<file path="src/rtl/irq_pkg.sv">
// Shared constants and helpers for the interrupt controller slice.
package irq_pkg;

    localparam int unsigned NSRC = 8;
    localparam logic [7:0] VECTOR_NONE = 8'h80;

    typedef enum logic [2:0] {
        IRQ_STATUS  = 3'd0,
        IRQ_PENDING = 3'd1,
        IRQ_ENABLE  = 3'd2,
        IRQ_MODE    = 3'd3,
        IRQ_VECTOR  = 3'd4,
        IRQ_NMICTL  = 3'd5,
        IRQ_SWSET   = 3'd6,
        IRQ_RSVD    = 3'd7
    } irq_reg_e;

    // Index of the lowest set bit, or VECTOR_NONE when nothing is set.
    function automatic logic [7:0] lowest_set(input logic [NSRC-1:0] v);
        logic [7:0] r;
        r = VECTOR_NONE;
        for (int unsigned i = 0; i < NSRC; i++) begin
            if (v[i] && r == VECTOR_NONE) r = 8'(i);
        end
        return r;
    endfunction

endpackage

</file>
<file path="src/rtl/irq_ctl_if.sv">
// CPU bus seen by the interrupt controller: address/write strobe in, registered read data out.
interface irq_ctl_if;
    logic [15:0] AD;
    logic [7:0]  DO;
    logic        WE;
    logic [7:0]  rd_data;
    logic        rd_hit;

    modport master (output AD, output DO, output WE, input rd_data, input rd_hit);
    modport slave  (input AD, input DO, input WE, output rd_data, output rd_hit);
endinterface

</file>
<file path="src/rtl/irq_sync.sv">
// Multi-flop synchroniser for asynchronous inputs with a configurable reset value.
module irq_sync #(
    parameter int unsigned WIDTH   = 1,
    parameter int unsigned STAGES  = 2,
    parameter logic        RST_VAL = 1'b0
) (
    input  logic             clk,
    input  logic             rst,
    input  logic [WIDTH-1:0] d,
    output logic [WIDTH-1:0] q
);

    logic [WIDTH-1:0] ff [STAGES];

    always_ff @(posedge clk or posedge rst) begin
        if (rst) begin
            for (int unsigned i = 0; i < STAGES; i++) ff[i] <= {WIDTH{RST_VAL}};
        end else begin
            ff[0] <= d;
            for (int unsigned i = 1; i < STAGES; i++) ff[i] <= ff[i-1];
        end
    end

    assign q = ff[STAGES-1];

endmodule

</file>
<file path="src/rtl/irq_ctl.sv">
// Memory-mapped interrupt controller: synchronises 8 sources plus NMI, latches/masks them,
// and drives registered IRQ/NMI into the cpu core.
module irq_ctl
    import irq_pkg::*;
#(
    parameter logic [15:0] BASE        = 16'hFE00,
    parameter int unsigned SYNC_STAGES = 2
) (
    input  logic            clk,
    input  logic            RST,
    irq_ctl_if.slave        bus,
    input  logic [NSRC-1:0] src,
    input  logic            nmi_n,
    output logic            IRQ,
    output logic            NMI
);

    logic [NSRC-1:0] s, s_d;
    logic            ns, ns_d;
    logic [NSRC-1:0] pend_q, enable_q, mode_q;
    logic            nmi_en_q, nmi_pend_q;

    logic            hit, wr, rd;
    irq_reg_e        off;
    logic [NSRC-1:0] eff_pend, status, edge_set, sw_set, pend_clr;
    logic            nmi_clr, nmi_fall;
    logic [7:0]      rd_mux;

    irq_sync #(.WIDTH(NSRC), .STAGES(SYNC_STAGES), .RST_VAL(1'b0)) u_src_sync (
        .clk (clk),
        .rst (RST),
        .d   (src),
        .q   (s)
    );

    irq_sync #(.WIDTH(1), .STAGES(SYNC_STAGES), .RST_VAL(1'b1)) u_nmi_sync (
        .clk (clk),
        .rst (RST),
        .d   (nmi_n),
        .q   (ns)
    );

    always_comb begin
        hit      = (bus.AD[15:3] == BASE[15:3]);
        off      = irq_reg_e'(bus.AD[2:0]);
        wr       = hit & bus.WE;
        rd       = hit & ~bus.WE;
        sw_set   = (wr && off == IRQ_SWSET)   ? bus.DO : '0;
        pend_clr = (wr && off == IRQ_PENDING) ? bus.DO : '0;
        nmi_clr  = wr && off == IRQ_NMICTL && bus.DO[1];
        edge_set = s & ~s_d & mode_q;
        nmi_fall = ns_d & ~ns;
        // Level sources bypass pend_q so a W1C cannot hide an input that is still high.
        eff_pend = pend_q | (~mode_q & s);
        status   = eff_pend & enable_q;
        rd_mux   = '0;
        case (off)
            IRQ_STATUS:  rd_mux = status;
            IRQ_PENDING: rd_mux = eff_pend;
            IRQ_ENABLE:  rd_mux = enable_q;
            IRQ_MODE:    rd_mux = mode_q;
            IRQ_VECTOR:  rd_mux = lowest_set(status);
            IRQ_NMICTL:  rd_mux = {6'b0, nmi_pend_q, nmi_en_q};
            default:     rd_mux = '0;
        endcase
    end

    always_ff @(posedge clk or posedge RST) begin
        if (RST) begin
            s_d         <= '0;
            ns_d        <= 1'b1;
            pend_q      <= '0;
            enable_q    <= '0;
            mode_q      <= '0;
            nmi_en_q    <= 1'b0;
            nmi_pend_q  <= 1'b0;
            IRQ         <= 1'b0;
            NMI         <= 1'b0;
            bus.rd_data <= '0;
            bus.rd_hit  <= 1'b0;
        end else begin
            s_d        <= s;
            ns_d       <= ns;
            // Clear applied before set so a coincident edge is never lost.
            pend_q     <= (pend_q & ~pend_clr) | edge_set | sw_set;
            nmi_pend_q <= (nmi_pend_q & ~nmi_clr) | nmi_fall;
            if (wr) begin
                case (off)
                    IRQ_ENABLE: enable_q <= bus.DO;
                    IRQ_MODE:   mode_q   <= bus.DO;
                    IRQ_NMICTL: nmi_en_q <= bus.DO[0];
                    default:    ;
                endcase
            end
            IRQ        <= |status;
            NMI        <= nmi_pend_q & nmi_en_q;
            bus.rd_hit <= rd;
            if (rd) bus.rd_data <= rd_mux;
        end
    end

endmodule
</file>
<file path="src/flat_wrapper.sv">
// flat-port wrapper written by rule: the top's interface ports become plain ports
module irq_ctl_flat import irq_pkg::*;
#(
    parameter logic [15:0] BASE        = 16'hFE00,
    parameter int unsigned SYNC_STAGES = 2
)
  (clk, RST, src, nmi_n, IRQ, NMI, bus_AD, bus_DO, bus_WE, bus_rd_data, bus_rd_hit);
  irq_ctl_if bus_i ();
  input  logic clk;
  input  logic RST;
  input  logic [NSRC-1:0] src;
  input  logic nmi_n;
  output logic IRQ;
  output logic NMI;
  input wire logic [$bits(bus_i.AD)-1:0] bus_AD;
  input wire logic [$bits(bus_i.DO)-1:0] bus_DO;
  input wire logic [$bits(bus_i.WE)-1:0] bus_WE;
  output wire logic [$bits(bus_i.rd_data)-1:0] bus_rd_data;
  output wire logic [$bits(bus_i.rd_hit)-1:0] bus_rd_hit;
  assign bus_i.AD = bus_AD;
  assign bus_i.DO = bus_DO;
  assign bus_i.WE = bus_WE;
  assign bus_rd_data = bus_i.rd_data;
  assign bus_rd_hit = bus_i.rd_hit;
  irq_ctl #(.BASE(BASE), .SYNC_STAGES(SYNC_STAGES)) u_core (.clk(clk), .RST(RST), .bus(bus_i), .src(src), .nmi_n(nmi_n), .IRQ(IRQ), .NMI(NMI));
endmodule
</file>
<file path="config.mk">
export PLATFORM = ihp-sg13g2
export DESIGN_NAME = irq_ctl_flat
export DESIGN_NICKNAME = d
export VERILOG_FILES = /design/src/rtl/irq_pkg.sv /design/src/rtl/irq_ctl_if.sv /design/src/rtl/irq_sync.sv /design/src/rtl/irq_ctl.sv /design/src/flat_wrapper.sv
export SDC_FILE = /design/constraint.sdc
export NUM_CORES = 1
export LEC_CHECK = 0
export BUFFER_PORTS_ARGS = -buffer_cell sg13g2_buf_4
export CAP_MARGIN = 20
export CORE_ASPECT_RATIO = 0.8
export CORE_MARGIN = 20
export CORE_UTILIZATION = 40
export DETAILED_ROUTE_END_ITERATION = 12
export GPL_ROUTABILITY_DRIVEN = 0
export PLACE_DENSITY = 0.65
export SYNTH_ARGS = -nofsm -noshare
export SYNTH_HDL_FRONTEND = slang
export SYNTH_HIERARCHICAL = 1
export SYNTH_SLANG_ARGS = --single-unit
</file>
<file path="constraint.sdc">
create_clock -name clk -period 1.9 [get_ports clk]
set_input_delay 0.38 -clock clk [delete_from_list [all_inputs] [get_ports clk]]
set_output_delay 0.38 -clock clk [all_outputs]
set_load 0.005 [all_outputs]
</file>
==> impl_metrics.env, run 1 <==
export IMPL_metal4WireLength_microns=148
export IMPL_path_cells="buf_4 > and4_1 > nand4_1 > nor3_2 > nand2b_1 > buf_1 > mux2_1"
export IMPL_n_antenna_cell=0
export IMPL_status="complete, but fails checks"
export IMPL_fin_tns_setup_ns=0
export IMPL_ys_seq_area_frac=0.620
export IMPL_grt_pass1_vias=2170
export IMPL_vdd_ir_drop_max_mv=3.60
export IMPL_drt_initial_drc_count=130
export IMPL_postLayoutCellArea_sq_um=6140
export IMPL_syn2layout_area_growth_pct=21.5
export IMPL_hp_class="in -> reg"
export IMPL_antenna_left=0
export IMPL_fp_dieH_microns=141
export IMPL_fp_dieArea_sq_um=23300
export IMPL_grt_first_pass_wirelength_microns=14200
export IMPL_clock_sinks=64
export IMPL_critPathMaxFanout=8
export IMPL_avgViaCountPerCell=6.40
export IMPL_syn_num_nets=286
export IMPL_instances_no_fill=317
export IMPL_multi_input_area_sq_um=1750
export IMPL_yosys_most_used_dff="dfrbpq_1"
export IMPL_nWellTaps=0
export IMPL_syn_area_per_cell_sq_um=20.2
export IMPL_core_sq_um=11800
export IMPL_yosysMostFrequentCell="dfrbpq_1"
export IMPL_ys_warn_count=6
export IMPL_h_tree_depth=4
export IMPL_dpl_instance_area_sq_um=5750
export IMPL_grt_antenna_before_repair=0
export IMPL_critPathKind="in -> reg"
export IMPL_slowest_delay_ns=0.22
export IMPL_syn_inst=250
export IMPL_clk_pin_slew_ns=0.03
export IMPL_first_pass_iters=4
export IMPL_rsz0062_at_grt="false"
export IMPL_drv_fanout=1
export IMPL_wl_per_cell_microns=27.9
export IMPL_slew_headroom=0.895
export IMPL_p_leak_nw=402
export IMPL_whs_path_depth=1
export IMPL_max_cap_violations=0
export IMPL_die_w_microns=166
export IMPL_top_layer_used="Metal4"
export IMPL_power_density_nw_per_um2=473
export IMPL_fmax_mhz=791
export IMPL_drive_gt1_frac=0.240
export IMPL_insertion_delay_ns=0.33
export IMPL_final_hold_violation_count=0
export IMPL_whs_ns=0.136
export IMPL_netlist_top_cells_area="dfrbpq_1 (62%), mux2_1 (8.3%), o21ai_1 (4.7%), nand2b_1 (2.5%), nand4_1 (2.4%)"
export IMPL_num_rows=25
export IMPL_start_util=0.427
export IMPL_nNetsFinal=355
export IMPL_p_total_mw=2.91
export IMPL_vias=2029
export IMPL_dp_cells=300
export IMPL_metal3_length_microns=4710
export IMPL_wl_metal2_microns=4000
export IMPL_cts_setup_buffers=0
export IMPL_slew_viol_final=0
export IMPL_dpl_hpwl_microns=6860
export IMPL_cpMaxStageDelayCell="nand4_1"
export IMPL_seq_area_sq_um=3140
export IMPL_ys_ff_latch=64
export IMPL_violations="fanout limit"
export IMPL_drt_total_wl_microns=8860
export IMPL_tightest_slew_ns=0.264
export IMPL_cts_resized_gates=0
export IMPL_yosysTopAreaCell="dfrbpq_1"
export IMPL_grt_max_degree=17
export IMPL_drc=0
export IMPL_clockBufferDepth=2
export IMPL_numCtsBuffers=17
export IMPL_finalCritPeriodShare=0.665
export IMPL_yosysUniqueCellTypes=28
export IMPL_post_route_min_period_ns=1.26
export IMPL_arrival_ns=1.48
export IMPL_num_io_pins=47
export IMPL_critPathLaunchType="input port"
export IMPL_fillers=635
export IMPL_grt_use_total=0.0556
export IMPL_root_buffer="buf_4"
export IMPL_cp_end_kind="flip-flop"
export IMPL_cts_tree="built"
export IMPL_ys_top_cells_by_count="dfrbpq_1 (64), o21ai_1 (26), mux2_1 (23), nand2b_1 (14), nand2_1 (13)"
export IMPL_grt_overflow=0
export IMPL_netlist_area_sq_um=5050
export IMPL_crit_required_ns=2.11
export IMPL_cts_hold_buf=0
export IMPL_fin_skew_ns=0.00367
export IMPL_rr_worst_depth=6
export IMPL_portBuffers=46
export IMPL_yosys_area_top_type_share=0.620
export IMPL_setup_viol=0
cell families after synthesis:
family,Yosys count,synth area share
AOI/OAI and AO/OA,34,0.0628
muxes,23,0.0826
buffers and inverters,23,0.0327
and+or+nand+nor,106,0.201
DFF,64,0.620
per-stage QoR:
| stage | setup WS, ns | util |
|---|---|---|
| final | 0.636 | 0.519 |
| after global routing | 0.560 | 0.519 |
| after CTS | 0.629 | 0.519 |
| after detailed placement | 0.283 | 0.486 |
| after global placement | 0.301 | 0.486 |
| after floorplan | 0.509 | - |
cell type report:
| type | instances | area share |
|---|---|---|
| timing repair buffer | 63 | 0.130 |
| inverter | 10 | 0.0100 |
| multi-input combinational | 163 | 0.285 |
| clock buffer | 17 | 0.0638 |
| sequential | 64 | 0.510 |
cell usage in the layout (no fill, tap or decap):
cell type / instances
nor3_1: 12
nor2b_1: 10
nand3_1: 11
o21ai_1: 26
nand2_1: 13
and2_1: 3
nand3b_1: 8
a21o_1: 2
nand2b_1: 14
buf_1: 15
nor3_2: 2
a21oi_1: 5
dfrbpq_1: 64
and4_1: 1
inv_2: 4
mux2_1: 23
a22oi_1: 1
or2_1: 1
buf_8: 16
nor2_1: 12
buf_2: 1
buf_4: 48
nand4_1: 11
nand2_2: 3
inv_1: 6
nor2b_2: 1
and3_1: 2
or3_1: 1
nor4_2: 1
final timing paths:
path,startpoint,endpoint,slack [ns]
max in group asynchronous,RST,u_core/bus.rd_data[6]$_DFFE_PP0P_,1.05
hold reg to reg,u_core/u_nmi_sync/ff[1]$_DFF_PP1_,u_core/u_nmi_sync/q$_DFF_PP1_,0.19
hold / removal,src[7],u_core/u_src_sync/ff[15]$_DFF_PP0_,0.14
setup / recovery,bus_AD[11],u_core/mode_q[5]$_DFFE_PP0P_,0.64
min in group asynchronous,RST,u_core/u_nmi_sync/q$_DFF_PP1_,0.26
setup reg to reg,u_core/mode_q[0]$_DFFE_PP0P_,u_core/bus.rd_data[2]$_DFFE_PP0P_,0.68
per-layer routing:
layer   vias to the layer above  track usage
Metal1                     1059            -
Metal2                      928        0.119
Metal3                       42        0.104
Metal4                        0            0
Metal5                        -            0
where the power goes:
group	total [mW]	switching (mW)	internal, mW
combinational	0.114	0.0563	0.0573
clock	0.987	0.354	0.633
sequential	1.81	0.00573	1.80
total	2.91	0.416	2.49
flip-flops by register name, indices dropped and copies added (netlist names):
register              count
u_core/IRQ                1
u_core/nmi_pend_q         1
u_core/bus.rd_hit         1
u_core/bus.rd_data        8
u_core/u_src_sync/q       8
u_core/s_d                8
u_core/pend_q             8
u_core/enable_q           8
u_core/u_src_sync/ff      8
u_core/u_nmi_sync/ff      1
u_core/ns_d               1
u_core/NMI                1
u_core/nmi_en_q           1
u_core/mode_q             8
u_core/u_nmi_sync/q       1
worst max-delay path: cells and delay by family:
kind	cells	cell delay, ns
buf+inv	2	0.27
mux	1	0.18
simple gates	4	0.66
Power figures use the tool's default switching activity.
==> run 2, diff against run 1 <==
clock period = 1.3 ns   (was 1.9 ns; I/O delays follow)
==> impl_metrics.env, run 2 (synthesized netlist as in run 1, its figures left out) <==
export IMPL_status="complete, but fails checks"
export IMPL_violations="fanout limit"
export IMPL_portBuffers=46
export IMPL_cp_end_kind="flip-flop"
export IMPL_grt_util_metal4=0
export IMPL_nNetsFinal=372
export IMPL_use_metal2=0.118
export IMPL_drv_fanout=1
export IMPL_p_leak_nw=392
export IMPL_worst_path_buf_inv=0
export IMPL_nWellTaps=0
export IMPL_core_sq_um=11800
export IMPL_setup_viol=0
export IMPL_drc=0
export IMPL_drive_gt1_frac=0.260
export IMPL_grt_max_degree=17
export IMPL_hp_class="in -> reg"
export IMPL_root_buffer="buf_4"
export IMPL_fillers=613
export IMPL_grt_pass1_vias=2160
export IMPL_n_antenna_cell=0
export IMPL_antenna_left=0
export IMPL_post_route_min_period_ns=1.11
export IMPL_finalCritPeriodShare=0.853
export IMPL_max_cap_violations=0
export IMPL_arrival_ns=1.32
export IMPL_avgViaCountPerCell=6.02
export IMPL_vias=2011
export IMPL_numCtsBuffers=17
export IMPL_slowest_delay_ns=0.23
export IMPL_critPathLaunchType="flip-flop"
export IMPL_path_common_cell="o21ai_1"
export IMPL_slew_headroom=0.907
export IMPL_syn2layout_area_growth_pct=27.1
export IMPL_seq_area_sq_um=3140
export IMPL_drt_initial_drc_count=68
export IMPL_whs_ns=0.0447
export IMPL_path_cells="nor2b_1 > o21ai_1 > nand4_1 > nor3_1 > o21ai_1 > o21ai_1"
export IMPL_grt_antenna_before_repair=0
export IMPL_grt_overflow=0
export IMPL_final_cell_mix="dfrbpq_1 (64), buf_4 (49), o21ai_1 (26), mux2_1 (23), buf_8 (20)"
export IMPL_final_hold_violation_count=0
export IMPL_first_pass_iters=4
export IMPL_cts_tree="built"
export IMPL_clockBufferDepth=2
export IMPL_wl_per_cell_microns=27.0
export IMPL_critPathTopFamily="simple AND/OR/NAND/NOR gates"
export IMPL_clock_sinks=64
export IMPL_grt_first_pass_wirelength_microns=13900
export IMPL_critPathMaxFanout=4
export IMPL_num_rows=25
export IMPL_rsz0062_at_grt="false"
export IMPL_grt_use_total=0.0546
export IMPL_grt_busiest_layer="Metal2"
export IMPL_fp_dieArea_sq_um=23300
export IMPL_num_io_pins=47
export IMPL_drt_total_wl_microns=9010
export IMPL_die_w_microns=166
export IMPL_dpl_hpwl_microns=6930
export IMPL_crit_required_ns=1.51
export IMPL_clk_pin_slew_ns=0.03
export IMPL_fp_dieH_microns=141
export IMPL_cpMaxStageDelayCell="nand4_1"
export IMPL_grtUsagemetal3=0.102
export IMPL_vdd_ir_drop_max_mv=8.42
export IMPL_start_util=0.427
export IMPL_final_common_cell="dfrbpq_1"
export IMPL_fmax_mhz=902
export IMPL_h_tree_depth=4
export IMPL_tightest_slew_ns=0.234
export IMPL_multi_input_area_sq_um=1750
export IMPL_slew_viol_final=0
export IMPL_insertion_delay_ns=0.33
export IMPL_critPathKind="reg -> reg"
export IMPL_fin_skew_ns=0.00498
export IMPL_p_total_mw=4.28
export IMPL_power_density_nw_per_um2=667
==> run 2: changes by cell type in the layout (fill, tap and decap cells not counted) <==
cell / change
buf_1: -2
buf_2: +6
buf_4: +1
buf_8: +4
dlygate4sd3_1: +8
==> run 2: worst reg2reg max path, stage delays in order, from the launching register on <==
cell and delay, ns:
dfrbpq_1 0.21, nor2b_1 0.06, o21ai_1 0.18, nand4_1 0.23, nor3_1 0.16, o21ai_1 0.10
o21ai_1 0.04
==> run 2: through the flow <==
step / setup TNS, ns / instances / util / instance area, sq um / setup WS, ns
after global routing: 0 / 334 / 0.542 / 6420 / 0.102
after detailed placement: -0.0155 / 309 / 0.498 / 5900 / -0.0155
after global placement: -0.0234 / 309 / 0.498 / 5900 / -0.00985
after CTS: 0 / 327 / 0.533 / 6310 / 0.204
after floorplan: 0 / 250 / - / 5050 / 0.0288
final: 0 / 334 / 0.542 / 6420 / 0.191
==> run 2: final timing paths <==
path	to	cells past startpoint	slack, ns	startpoint
hold / removal	u_core/u_nmi_sync/ff[1]$_DFF_PP1_	2	0.04	nmi_n
setup reg to reg	u_core/bus.rd_data[7]$_DFFE_PP0P_	6	0.19	u_core/mode_q[4]$_DFFE_PP0P_
hold reg to reg	u_core/u_src_sync/q[5]$_DFF_PP0_	0	0.19	u_core/u_src_sync/ff[13]$_DFF_PP0_
min in group asynchronous	u_core/u_nmi_sync/ff[1]$_DFF_PP1_	2	0.13	RST
setup / recovery	u_core/bus.rd_data[7]$_DFFE_PP0P_	6	0.19	u_core/mode_q[4]$_DFFE_PP0P_
max in group asynchronous	u_core/mode_q[5]$_DFFE_PP0P_	4	0.68	RST
==> run 2: what timing repair did <==
item                      4_1_cts  5_1_grt
resized for setup               0        0
setup buffers                   0        0
hold buffers                    1        7
hold endpoints to repair        1        7
==> run 2: layout make-up <==
cell class,instances,share of cell area
clock buffer,17,0.0610
inverter,10,0.00961
multi-input combinational,163,0.273
sequential,64,0.488
timing repair buffer,80,0.168
==> run 2: where the power goes <==
part	internal [mW]	switching, mW	total [mW]
clock	0.926	0.528	1.45
combinational	0.102	0.0851	0.187
sequential	2.63	0.00847	2.64
total	3.66	0.622	4.28
==> run 2: routing by layer <==
metal	part of all wire	routed length, microns	vias to the layer above
Metal1	-	-	1089
Metal2	0.46	4150	905
Metal3	0.52	4730	17
Metal4	0.014	129	0
Metal5	0	0	-
